<file path="config.mk">
export PLATFORM = asap7
export DESIGN_NAME = prescaled_updown_counter_flat
export DESIGN_NICKNAME = d
export VERILOG_FILES = /design/src/rtl/prescaled_updown_counter_if.sv /design/src/rtl/prescaled_updown_counter.sv /design/src/flat_wrapper.sv
export SDC_FILE = /design/constraint.sdc
export NUM_CORES = 1
export LEC_CHECK = 0
export ABC_AREA = 1
export BUFFER_PORTS_ARGS = -buffer_cell BUFx2_ASAP7_75t_R
export CORE_MARGIN = 1
export CORE_UTILIZATION = 50
export CORNER = TC
export CTS_CLUSTER_SIZE = 28
export DETAILED_ROUTE_END_ITERATION = 16
export HOLD_SLACK_MARGIN = 3.0
export MAX_ROUTING_LAYER = M5
export PLACE_DENSITY_LB_ADDON = 0.05
export SKIP_CTS_REPAIR_TIMING = 1
export SYNTH_ARGS = -nofsm -noshare
export SYNTH_HDL_FRONTEND = slang
export SYNTH_SLANG_ARGS = --single-unit
</file>
<file path="constraint.sdc">
# times in ps, capacitances in fF
create_clock -name clock_5 -period 310 [get_ports clock_5]
set_input_delay 31 -clock clock_5 [delete_from_list [all_inputs] [get_ports clock_5]]
set_output_delay 31 -clock clock_5 [all_outputs]
set_load 10 [all_outputs]
</file>
<file path="src/rtl/prescaled_updown_counter_if.sv">
// Control/status bundle for the prescaled up/down counter.
// Master drives key, mode and load; slave returns the count and its strobes.
interface prescaled_updown_counter_if #(
  parameter int WIDTH = 8
);
  logic             key1;
  logic [1:0]       mode;
  logic             load;
  logic [WIDTH-1:0] load_value;
  logic [WIDTH-1:0] count_out;
  logic             tick;
  logic             wrap;
  logic             dir_out;

  modport master (
    output key1, mode, load, load_value,
    input  count_out, tick, wrap, dir_out
  );

  modport slave (
    input  key1, mode, load, load_value,
    output count_out, tick, wrap, dir_out
  );
endinterface

</file>
<file path="src/rtl/prescaled_updown_counter.sv">
// Up/down counter stepped by a free-running prescaler, with a debounced direction key
// and wrap / saturate / bounce / hold behaviour at the limits.
module prescaled_updown_counter #(
  parameter int WIDTH    = 8,
  parameter int PRESCALE = 5000000,
  parameter int DEBOUNCE = 50000
) (
  input logic                    clock_5,
  input logic                    reset,
  prescaled_updown_counter_if.slave bus
);

  localparam int PSW = (PRESCALE > 1) ? $clog2(PRESCALE) : 1;
  localparam int DBW = (DEBOUNCE > 1) ? $clog2(DEBOUNCE) : 1;
  localparam logic [PSW-1:0]   PS_LAST = PSW'(PRESCALE - 1);
  localparam logic [PSW-1:0]   PS_ONE  = PSW'(1);
  localparam logic [DBW-1:0]   DB_LAST = DBW'(DEBOUNCE - 1);
  localparam logic [DBW-1:0]   DB_ONE  = DBW'(1);
  localparam logic [WIDTH-1:0] MAX     = '1;
  localparam logic [WIDTH-1:0] ONE     = WIDTH'(1);

  typedef enum logic [1:0] {
    MODE_WRAP   = 2'b00,
    MODE_SAT    = 2'b01,
    MODE_BOUNCE = 2'b10,
    MODE_HOLD   = 2'b11
  } mode_e;

  mode_e            mode;
  logic             ev;
  logic [PSW-1:0]   ps_q, ps_d;
  logic [1:0]       sync_q, sync_d;
  logic [DBW-1:0]   db_cnt_q, db_cnt_d;
  logic             dir_q, dir_d;
  logic             bdir_q, bdir_d;
  logic [WIDTH-1:0] cnt_q, cnt_d;
  logic             tick_q, tick_d;
  logic             wrap_q, wrap_d;

  assign mode = mode_e'(bus.mode);

  always_comb begin
    ev       = (ps_q == PS_LAST);
    ps_d     = ev ? '0 : ps_q + PS_ONE;
    sync_d   = {sync_q[0], bus.key1};
    db_cnt_d = '0;
    dir_d    = dir_q;
    // Any cycle where the synchronized key agrees with the accepted direction restarts the count.
    if (sync_q[1] != dir_q) begin
      if (db_cnt_q == DB_LAST) dir_d = sync_q[1];
      else                     db_cnt_d = db_cnt_q + DB_ONE;
    end

    bdir_d = (mode == MODE_BOUNCE) ? bdir_q : dir_q;
    cnt_d  = cnt_q;
    tick_d = 1'b0;
    wrap_d = 1'b0;

    if (bus.load) begin
      cnt_d = bus.load_value;
    end else if (ev) begin
      tick_d = 1'b1;
      case (mode)
        MODE_WRAP: begin
          if (dir_q) begin
            cnt_d  = cnt_q + ONE;
            wrap_d = (cnt_q == MAX);
          end else begin
            cnt_d  = cnt_q - ONE;
            wrap_d = (cnt_q == '0);
          end
        end
        MODE_SAT: begin
          if (dir_q) begin
            if (cnt_q == MAX) wrap_d = 1'b1;
            else              cnt_d  = cnt_q + ONE;
          end else begin
            if (cnt_q == '0) wrap_d = 1'b1;
            else             cnt_d  = cnt_q - ONE;
          end
        end
        MODE_BOUNCE: begin
          if (bdir_q) begin
            if (cnt_q == MAX) begin
              cnt_d  = MAX - ONE;
              bdir_d = 1'b0;
              wrap_d = 1'b1;
            end else begin
              cnt_d = cnt_q + ONE;
            end
          end else begin
            if (cnt_q == '0) begin
              cnt_d  = ONE;
              bdir_d = 1'b1;
              wrap_d = 1'b1;
            end else begin
              cnt_d = cnt_q - ONE;
            end
          end
        end
        default: ;
      endcase
    end
  end

  always_ff @(posedge clock_5 or posedge reset) begin
    if (reset) begin
      ps_q     <= '0;
      sync_q   <= '0;
      db_cnt_q <= '0;
      dir_q    <= 1'b1;
      bdir_q   <= 1'b1;
      cnt_q    <= '0;
      tick_q   <= 1'b0;
      wrap_q   <= 1'b0;
    end else begin
      ps_q     <= ps_d;
      sync_q   <= sync_d;
      db_cnt_q <= db_cnt_d;
      dir_q    <= dir_d;
      bdir_q   <= bdir_d;
      cnt_q    <= cnt_d;
      tick_q   <= tick_d;
      wrap_q   <= wrap_d;
    end
  end

  assign bus.count_out = cnt_q;
  assign bus.tick      = tick_q;
  assign bus.wrap      = wrap_q;
  assign bus.dir_out   = (mode == MODE_BOUNCE) ? bdir_q : dir_q;

endmodule
</file>
<file path="src/flat_wrapper.sv">
// flat-port wrapper written by rule: the top's interface ports become plain ports
module prescaled_updown_counter_flat 
#(
  parameter int WIDTH    = 8,
  parameter int PRESCALE = 5000000,
  parameter int DEBOUNCE = 50000
)
  (clock_5, reset, bus_key1, bus_mode, bus_load, bus_load_value, bus_count_out, bus_tick, bus_wrap, bus_dir_out);
  prescaled_updown_counter_if #(.WIDTH(WIDTH)) bus_i ();
  input logic clock_5;
  input logic reset;
  input wire logic [$bits(bus_i.key1)-1:0] bus_key1;
  input wire logic [$bits(bus_i.mode)-1:0] bus_mode;
  input wire logic [$bits(bus_i.load)-1:0] bus_load;
  input wire logic [$bits(bus_i.load_value)-1:0] bus_load_value;
  output wire logic [$bits(bus_i.count_out)-1:0] bus_count_out;
  output wire logic [$bits(bus_i.tick)-1:0] bus_tick;
  output wire logic [$bits(bus_i.wrap)-1:0] bus_wrap;
  output wire logic [$bits(bus_i.dir_out)-1:0] bus_dir_out;
  assign bus_i.key1 = bus_key1;
  assign bus_i.mode = bus_mode;
  assign bus_i.load = bus_load;
  assign bus_i.load_value = bus_load_value;
  assign bus_count_out = bus_i.count_out;
  assign bus_tick = bus_i.tick;
  assign bus_wrap = bus_i.wrap;
  assign bus_dir_out = bus_i.dir_out;
  prescaled_updown_counter #(.WIDTH(WIDTH), .PRESCALE(PRESCALE), .DEBOUNCE(DEBOUNCE)) u_core (.clock_5(clock_5), .reset(reset), .bus(bus_i));
endmodule
</file>
==> results of run 1 <==
registers in the layout, indices dropped and copies added (netlist names):
signal	cells
u_core.bdir_q	1
u_core.bus.wrap	1
u_core.ps_q	23
u_core.bus.tick	1
u_core.db_cnt_q	16
u_core.dir_q	1
u_core.sync_q	2
u_core.bus.count_out	8
routing by layer:
layer	vias to the layer above	wire, um	part of all wire	global-route usage
M7	-	0	0	-
M5	0	19	0.022	0.0163
M1	1375	-	-	-
M3	132	450	0.52	0.155
M2	1891	342	0.39	0.167
M4	21	54	0.062	0.0160
M6	0	0	0	-
worst max-delay path: stages, from the launching register on:
cell and delay, ps:
DFFASRHQNx1 96, NAND2x2 29, NOR2x2 17, NAND2x2 19, NOR2x2 14, NOR2x2 13
AOI21x1 12, OAI21x1 44, NAND2x1 19, NAND2x1 15
layout by cell type (no fill, tap or decap):
cell type / netlist / final
NOR3x1: 4 / 4
NOR2x1: 53 / 53
XNOR2x2: 2 / 2
OAI22x1: 2 / 2
OR2x2: 1 / 1
OAI21x1: 18 / 18
AND2x4: 1 / 1
NAND3x1: 4 / 4
OA21x2: 10 / 10
AND2x2: 9 / 9
BUFx2: 1 / 39
AND5x1: 2 / 2
INVx3: 1 / 2
OR3x1: 3 / 3
BUFx6f: 0 / 2
INVx4: 0 / 1
DFFASRHQNx1: 53 / 53
AND4x1: 10 / 10
NAND2x2: 6 / 7
TIEHIx1: 1 / 53
BUFx3: 3 / 23
AND3x1: 22 / 22
NAND2x1: 65 / 64
INVx1: 41 / 40
BUFx8: 1 / 1
XOR2x2: 15 / 15
AOI21x1: 20 / 20
AO21x1: 11 / 11
NOR2x2: 10 / 10
INVx5: 1 / 1
INVx2: 5 / 6
OR4x1: 2 / 2
path summary, 6_finish.rpt:
| kind | end | slack (ps) |
|---|---|---|
| worst max-delay path | u_core.bus.count_out[7]$_DFFE_PP0P_ | 13 |
| worst min register to register | u_core.sync_q[1]$_DFF_PP0_ | 40 |
| worst max register to register | u_core.bus.count_out[7]$_DFFE_PP0P_ | 13 |
| min in group asynchronous | u_core.db_cnt_q[8]$_DFF_PP0_ | 7 |
| max in group asynchronous | u_core.ps_q[12]$_DFF_PP0_ | 216 |
| worst min-delay path | u_core.bus.count_out[3]$_DFFE_PP0P_ | 6 |
layout make-up:
| class | instances | area [um^2] |
|---|---|---|
| tie cells | 53 | 2.32 |
| clock inverters | 2 | 0.160 |
| inverters | 48 | 2.27 |
| flip-flops and latches | 53 | 20.1 |
| well taps | 74 | 2.16 |
| repair buffers | 59 | 4.78 |
| multi-input cells | 270 | 28.1 |
| clock buffers | 6 | 0.539 |
| fillers | 552 | 40.5 |
power breakdown:
| part | switching [mW] | internal [mW] |
|---|---|---|
| logic | 0.0703 | 0.0373 |
| clock network | 0.0656 | 0.0304 |
| registers | 0.00814 | 0.129 |
| total | 0.144 | 0.197 |
kinds of logic after synthesis:
logic type / after synthesis
and+or+nand+nor: 192
buffers and inverters: 57
other: 1
xor gates and xnor gates: 17
DFF: 53
AOI/OAI and AO/OA: 61
metrics by stage:
| stage | std cells | area (um^2) |
|---|---|---|
| finish | 565 | 60.4 |
| global route | 565 | 60.4 |
| CTS | 549 | 59.0 |
| detailed placement | 541 | 58.3 |
| global placement | 541 | 58.3 |
| floorplan | 433 | 54.0 |
==> results.py, run 1 <==
metrics = {
    "route": {
        "first_pass_iters": 3,
        "via_per_inst": 6.05,
        "drtIter0Drc": 27,
        "wire_per_inst_um": 1.53,
        "drc": 0,
        "vias": 3419,
        "antenna_left": 0,
        "routed_wl_um": 867,
    },
    "worst_setup_path": {
        "crit_arrival_ps": 341,
        "end_kind": "flop",
        "cp-start-kind": "flop",
        "crit_start": "u_core.bus.count_out[3]$_DFFE_PP0P_",
        "rr_worst_depth": 9,
        "crit_fanout": 8,
        "worstSetupPathType": "flop to flop",
        "required_ps": 353,
        "r2r-start": "u_core.bus.count_out[3]$_DFFE_PP0P_",
    },
    "placement": {
        "globalplace.congestion": 0.588,
        "dpl.hpwl_um": 690,
        "portBuffers": 24,
        "pre_cts_slack_ps": 12.0,
    },
    "pwr": {
        "power_mw": 0.341,
        "p_leak_nw": 42.8,
        "ir_worst_vdd_v": 0.00219,
        "power.density_nw_per_um2": 5640,
    },
    "floorplan": {
        "placeableCoreArea_um2": 101,
        "dieHeight_um": 12.2,
        "die_area_um2": 148,
        "start_util": 0.513,
        "ioPinCount": 25,
        "die_w_um": 12.2,
        "rows": 37,
    },
    "timing": {
        "finClkSkew_ps": 6.68,
        "hold_ws_ps": 5.69,
        "tightest_slew_ps": 129,
        "slew_violations": 0,
        "relSlewSlack": 0.595,
        "fin_ws_ps": 12.5,
        "period_needed_ps": 297,
        "rsz0062_at_grt": "no",
        "hold_viol_final": 0,
        "fin_crit_sh": 0.960,
        "setup_viol": 0,
        "fmax_ghz": 3.36,
        "setup_tns_ps": 0,
    },
    "run_status": {
        "status": "finished, final reports clean",
    },
    "yosys": {
        "netlist_area_um2": 51.7,
        "synth_top_area_cell": "DFFASRHQNx1",
        "synthFlopType": "DFFASRHQNx1",
        "synth-compound-area-share": 0.130,
        "synth_seq_area_share": 0.389,
        "ys_seq_elements": 53,
        "synth_xor_area_frac": 0.0527,
        "synthSimpleGateAreaFrac": 0.360,
        "avgSynthCellArea_um2": 0.136,
        "post-synth-top-count-cell": "NAND2x1",
        "synthAdderAreaFrac": 0,
        "synth_commonest_cells": "65 x NAND2x1, 53 x DFFASRHQNx1, 53 x NOR2x1, 41 x INVx1, 22 x AND3x1",
        "synth_top_cell_area_share": 0.389,
        "yosys_warnings": 1,
        "synthArstFlopShare": 1.00,
        "synth_comb_area_leader": "simple AND/OR/NAND/NOR gates",
        "synth_cells": 381,
        "synthTopCellsByArea": "DFFASRHQNx1 39%, NAND2x1 11%, NOR2x1 9.0%",
        "ys_types": 32,
    },
    "clocking": {
        "cts.sink_count": 53,
        "cts_tree": "built",
        "clk_path_buf_depth": 2,
        "htreeDepth": 2,
        "clk_latency_ps": 60,
        "cts_made_buffers": 5,
        "ctsRootBufferMaster": "BUFx2",
        "clk_pin_slew_ps": 47,
    },
    "grt": {
        "grt_usage": 0.0947,
        "grt_pass1_wl_um": 1430,
        "grt-ovfl-total": 0,
        "grt_pass1_vias": 3135,
        "grt_max_degree": 29,
    },
    "min_path": {
        "hp-class": "primary input to flop",
        "min-delay-start": "bus_load_value[3]",
        "min_path_cells": 5,
    },
    "cells_and_area": {
        "diodes": 0,
        "fin_nets": 504,
        "utilization": 0.599,
        "drive_above_1_share": 0.265,
        "syn_to_final_growth_pct": 16.9,
    },
    "job": {
        "maxCapViolations": 0,
    },
}
Power figures use the tool's default switching activity.
==> run 2, diff against run 1 <==
--- a/config.mk
+++ b/config.mk
@@ -7,8 +7,10 @@
 export LEC_CHECK = 0
 export ABC_AREA = 1
 export BUFFER_PORTS_ARGS = -buffer_cell BUFx2_ASAP7_75t_R
+export CELL_PAD_IN_SITES_DETAIL_PLACEMENT = 1
+export CELL_PAD_IN_SITES_GLOBAL_PLACEMENT = 2
 export CORE_MARGIN = 1
-export CORE_UTILIZATION = 50
+export CORE_UTILIZATION = 41
 export CORNER = TC
 export CTS_CLUSTER_SIZE = 28
 export DETAILED_ROUTE_END_ITERATION = 16
==> run 2 against run 1 <==
Effect of this change:
- final cell count increased by 1.1%
- fmax increased by 1.4%
- critical path depth unchanged
- first-iteration DRC count increased by 150%
- cell area increased by 0.48%
- core utilization decreased by 11 points
- critical endpoint is now u_core.db_cnt_q[14]$_DFF_PP0_
- combinational power about the same
- global-route usage decreased by 0.095 points
- largest cell class unchanged
- total power increased by 6.2%
- clock skew decreased by 1.3 ps
- clock-buffer cell count unchanged
- worst hold slack improved by 1.6 ps
==> results.py, run 2 (synthesis results as in run 1) <==
metrics = {
    "worst_setup_path": {
        "end_kind": "flop",
        "cp_slowest_cell": "DFFASRHQNx1",
        "path_cells": "INVx1, NAND2x1, OR3x1, NOR2x1, NAND2x1, NOR2x1, NAND2x1, NAND2x1, AOI21x1",
        "worstSetupPathType": "flop to flop",
        "required_ps": 352,
        "crit_top_cell": "NAND2x1",
        "crit_fanout": 4,
        "slowest_delay_ps": 65,
        "crit_arrival_ps": 335,
        "rr_worst_depth": 9,
        "cp-start-kind": "flop",
    },
    "route": {
        "antenna_left": 0,
        "first_pass_iters": 3,
        "via_per_inst": 6.09,
        "wire_per_inst_um": 1.75,
        "drc": 0,
        "vias": 3475,
        "drtIter0Drc": 67,
        "routed_wl_um": 998,
    },
    "placement": {
        "dpl.hpwl_um": 800,
        "portBuffers": 24,
        "dpl_cell_area_um2": 58.9,
        "globalplace.congestion": 0.573,
    },
    "cells_and_area": {
        "final_common_cell": "NAND2x1",
        "diodes": 0,
        "stdcell_area_um2": 60.7,
        "largest_reg_flops": 23,
        "drive_above_1_share": 0.260,
        "syn_to_final_growth_pct": 17.4,
        "top_register": "u_core.ps_q",
        "fin_nets": 502,
        "layout_common_cells": "65 x NAND2x1, 53 x NOR2x1, 53 x DFFASRHQNx1, 53 x TIEHIx1, 40 x INVx1",
    },
    "timing": {
        "setup_tns_ps": 0,
        "rsz0062_at_grt": "no",
        "slew_violations": 0,
        "fin_crit_sh": 0.947,
        "period_needed_ps": 293,
        "relSlewSlack": 0.670,
        "setup_viol": 0,
        "tightest_slew_ps": 105,
        "fmax_ghz": 3.41,
        "hold_viol_final": 0,
        "hold_ws_ps": 7.28,
        "finClkSkew_ps": 5.34,
    },
    "grt": {
        "grt-ovfl-total": 0,
        "grt_pass1_vias": 3260,
        "grt_usage": 0.0938,
        "grt_pass1_wl_um": 1640,
        "grt_max_degree": 33,
    },
    "job": {
        "maxCapViolations": 0,
    },
    "pwr": {
        "power.density_nw_per_um2": 5960,
        "ir_worst_vdd_v": 0.00308,
        "power_mw": 0.362,
        "p_leak_nw": 42.9,
    },
    "run_status": {
        "status": "finished, final reports clean",
    },
    "min_path": {
        "min_path_cells": 5,
        "hp-class": "primary input to flop",
    },
    "clocking": {
        "clk_pin_slew_ps": 33,
        "clk_path_buf_depth": 2,
        "cts_made_buffers": 5,
        "clk_latency_ps": 61,
        "htreeDepth": 2,
        "cts_tree": "built",
        "cts.sink_count": 53,
        "ctsRootBufferMaster": "BUFx4",
    },
    "floorplan": {
        "dieHeight_um": 13.2,
        "ioPinCount": 25,
        "start_util": 0.418,
        "die_area_um2": 175,
        "placeableCoreArea_um2": 124,
        "die_w_um": 13.2,
        "rows": 41,
    },
}
[run 2: cell count changes in the layout (fill, tap and decap cells not counted), sizes merged]
cell | before | now
BUF | 65 | 63
[run 2: power breakdown]
group          switching, mW  internal, mW
combinational         0.0710        0.0374
clock                 0.0691        0.0469
sequential           0.00796         0.130
[run 2: per-stage QoR]
| step | cells | utilization | setup slack [ps] |
|---|---|---|---|
| after detailed placement | 551 | 0.476 | 14.2 |
| final | 571 | 0.491 | 16.5 |
| after floorplan | 433 | - | 6.65 |
| after global routing | 571 | 0.491 | 3.14 |
| after CTS | 559 | 0.483 | 9.65 |
| after global placement | 551 | 0.476 | 15.3 |
[run 2: worst max-delay path: cells and delay by family (launching register included)]
family	cells	cell delay (ps)
AO/OA/AOI/OAI	1	13
buffers and inverters	1	18
flip-flops	1	65
AND/OR/NAND/NOR	7	175
[run 2: per-layer routing]
layer  up-vias  wire [um]  track usage
M1        1371          -            -
M5           0         20       0.0168
M3          97        516        0.148
M7           -          0            -
M2        1988        424        0.171
M4          19         37       0.0137
M6           0          0            -
[run 2: path summary, 6_finish.rpt]
kind                                                             to                    startpoint  slack, ps
worst max-delay path                  u_core.db_cnt_q[14]$_DFF_PP0_  u_core.db_cnt_q[0]$_DFF_PP0_         17
worst min-delay path            u_core.bus.count_out[7]$_DFFE_PP0P_             bus_load_value[7]          7
worst max register to register        u_core.db_cnt_q[14]$_DFF_PP0_  u_core.db_cnt_q[0]$_DFF_PP0_         17
worst min register to register           u_core.sync_q[1]$_DFF_PP0_    u_core.sync_q[0]$_DFF_PP0_         46
max in group asynchronous                 u_core.ps_q[10]$_DFF_PP0_                         reset        205
min in group asynchronous                u_core.sync_q[0]$_DFF_PP0_                         reset         21
[run 2: final cells by class]
type                       count  area [um^2]
fill                         850         63.0
multi-input combinational    270         28.0
sequential                    53         20.1
timing repair buffer          57         4.68
tap                           82         2.39
tie                           53         2.32
inverter                      48         2.27
clock buffer                   6        0.714
clock inverter                 2        0.204
==> run 3, diff against run 2 <==
--- a/config.mk
+++ b/config.mk
@@ -9,14 +9,14 @@
 export BUFFER_PORTS_ARGS = -buffer_cell BUFx2_ASAP7_75t_R
 export CELL_PAD_IN_SITES_DETAIL_PLACEMENT = 1
 export CELL_PAD_IN_SITES_GLOBAL_PLACEMENT = 2
-export CORE_MARGIN = 1
+export CORE_MARGIN = 0.75
 export CORE_UTILIZATION = 41
 export CORNER = TC
 export CTS_CLUSTER_SIZE = 28
 export DETAILED_ROUTE_END_ITERATION = 16
 export HOLD_SLACK_MARGIN = 3.0
 export MAX_ROUTING_LAYER = M5
-export PLACE_DENSITY_LB_ADDON = 0.05
+export PLACE_DENSITY = 0.88
 export SKIP_CTS_REPAIR_TIMING = 1
 export SYNTH_ARGS = -nofsm -noshare
 export SYNTH_HDL_FRONTEND = slang
==> constraint.sdc (replaced) <==
# times in ps, capacitances in fF
create_clock -name clock_5 -period 305 [get_ports clock_5]
set_input_delay 30.5 -clock clock_5 [delete_from_list [all_inputs] [get_ports clock_5]]
set_output_delay 30.5 -clock clock_5 [all_outputs]
set_load 10 [all_outputs]
==> run 3 against run 2 <==
Effect of this change:
- register-to-register slack got worse by 2 ps
- flip-flop and latch count did not move
- clock skew down 1.1 ps
- first-iteration DRC count shrank 31%
- critical path depth unchanged
- largest cell class unchanged
==> results.py, run 3 (synthesis results as in run 1) <==
metrics = {
    "clocking": {
        "htreeDepth": 2,
        "cts.sink_count": 53,
        "clk_pin_slew_ps": 29,
        "ctsRootBufferMaster": "BUFx4",
        "cts_made_buffers": 5,
        "clk_latency_ps": 59,
        "clk_path_buf_depth": 2,
        "cts_tree": "built",
    },
    "worst_setup_path": {
        "path_cells": "NOR2x2, NAND2x2, NOR2x2, NAND2x2, NAND2x1, NOR2x1, AOI21x1, NAND2x1, NAND2x1",
        "worstSetupPathType": "flop to flop",
        "end_kind": "flop",
        "cp_num_buf_inv": 0,
        "crit_arrival_ps": 337,
        "slowest_delay_ps": 85,
        "path_delay_family": "simple AND/OR/NAND/NOR gates",
        "cp_slowest_cell": "DFFASRHQNx1",
        "crit_top_cell": "NAND2x1",
        "crit_fanout": 7,
        "required_ps": 351,
        "cp-start-kind": "flop",
    },
    "floorplan": {
        "rows": 41,
        "dieHeight_um": 12.7,
        "die_w_um": 12.7,
        "start_util": 0.418,
        "die_area_um2": 162,
        "placeableCoreArea_um2": 124,
        "ioPinCount": 25,
    },
    "pwr": {
        "swShare": 0.401,
        "p_switching_mw": 0.145,
        "p_seq_frac": 0.388,
        "p_leak_nw": 42.7,
        "pwr-share-clk": 0.304,
        "ir_worst_vdd_v": 0.00288,
        "power.density_nw_per_um2": 5950,
        "p_int_mw": 0.216,
        "power_frac_comb": 0.308,
    },
    "route": {
        "wl_m2_um": 384,
        "wire_per_inst_um": 1.68,
        "wl_m3_um": 506,
        "via_per_inst": 6.04,
        "drtIter0Drc": 46,
        "drc": 0,
        "route.m4.wl_um": 48,
        "vias": 3434,
        "routed_wl_um": 958,
        "antenna_left": 0,
        "first_pass_iters": 2,
        "maxUsedRoutingLayer": "M5",
    },
    "timing": {
        "tightest_slew_ps": 122,
        "hold_viol_final": 0,
        "slew_violations": 0,
        "fmax_ghz": 3.45,
        "relSlewSlack": 0.619,
        "setup_tns_ps": 0,
        "finClkSkew_ps": 4.21,
        "fin_crit_sh": 0.951,
        "period_needed_ps": 290,
        "rsz0062_at_grt": "no",
        "setup_viol": 0,
        "fin_ws_ps": 14.8,
    },
    "cells_and_area": {
        "stdcell_area_um2": 60.6,
        "fillers": 864,
        "fin_cells": 569,
        "top_register": "u_core.ps_q",
        "layout_common_cells": "65 x NAND2x1, 53 x DFFASRHQNx1, 53 x TIEHIx1",
        "largest_reg_flops": 23,
        "final_common_cell": "NAND2x1",
        "diodes": 0,
        "drive_above_1_share": 0.259,
        "fin_nets": 501,
        "syn_to_final_growth_pct": 17.2,
        "utilization": 0.490,
    },
    "placement": {
        "dpl_cell_area_um2": 58.8,
        "placedCellCount": 552,
        "globalplace.congestion": 0.613,
        "dpl.hpwl_um": 772,
        "pre_cts_slack_ps": 8.50,
        "portBuffers": 24,
    },
    "grt": {
        "grt_max_degree": 29,
        "grt_usage": 0.0993,
        "grt_pass1_vias": 3417,
        "grt_pass1_wl_um": 1610,
        "grt-ovfl-total": 0,
    },
    "min_path": {
        "hp-class": "primary input to flop",
    },
    "job": {
        "maxCapViolations": 0,
    },
    "run_status": {
        "status": "finished, final reports clean",
    },
}
==> run 3: changes by cell type in the layout (fill, tap and decap cells not counted) <==
cell / previous run / this run
NOR2x1: 53 / 52
INVx3: 1 / 2
BUFx2: 33 / 31
INVx4: 1 / 0
NOR2x2: 10 / 11
INVx6: 1 / 0
BUFx3: 21 / 22
==> run 3: power by group through the flow <==
| stage | clock [mW] | sequential, mW | combinational [mW] |
|---|---|---|---|
| 2_1_floorplan | 0 | 0.141 | 0.0924 |
| 3_3_place_gp | 0 | 0.144 | 0.108 |
| 3_5_place_dp | 0 | 0.144 | 0.109 |
| 4_1_cts | 0.112 | 0.140 | 0.109 |
| 5_1_grt | 0.118 | 0.140 | 0.117 |
| 6_report | 0.109 | 0.140 | 0.111 |
==> run 3: worst paths after layout <==
path                                                     start                                  end  slack [ps]  depth (start not counted)
min reg2reg                         u_core.sync_q[0]$_DFF_PP0_           u_core.sync_q[1]$_DFF_PP0_          46                          1
min in group asynchronous                                reset        u_core.db_cnt_q[10]$_DFF_PP0_          11                          3
max reg2reg                u_core.bus.count_out[3]$_DFFE_PP0P_  u_core.bus.count_out[3]$_DFFE_PP0P_          15                          9
max in group asynchronous                                reset            u_core.ps_q[13]$_DFF_PP0_         211                          4
max                        u_core.bus.count_out[3]$_DFFE_PP0P_  u_core.bus.count_out[3]$_DFFE_PP0P_          15                          9
min                                          bus_load_value[4]  u_core.bus.count_out[4]$_DFFE_PP0P_           7                          5
==> run 3: final cells by class <==
class	count	area [um^2]	share of cell area
clock inverter	1	0.0729	0.00120
timing repair buffer	56	4.62	0.0763
tap	82	2.39	0.0395
clock buffer	6	0.714	0.0118
sequential	53	20.1	0.332
tie	53	2.32	0.0383
multi-input combinational	270	28.1	0.464
inverter	48	2.27	0.0375
==> run 3: metal layers <==
| layer | vias to the layer above | GRT usage |
|---|---|---|
| M1 | 1368 | - |
| M2 | 1934 | 0.173 |
| M3 | 109 | 0.162 |
| M4 | 23 | 0.0147 |
| M5 | 0 | 0.0192 |
| M6 | 0 | - |
| M7 | - | - |
==> run 3: worst min-delay path, cell delays in order <==
cell	delay, ps
BUFx2	15
NOR2x1	10
AOI21x1	9
NAND2x1	10
NAND2x1	8
==> run 3: stage by stage <==
step	hold WS, ps	power, mW
floorplan	20.1	0.233
global placement	36.3	0.252
detailed placement	36.2	0.253
CTS	-32.4	0.361
global route	6.48	0.376
finish	6.92	0.360
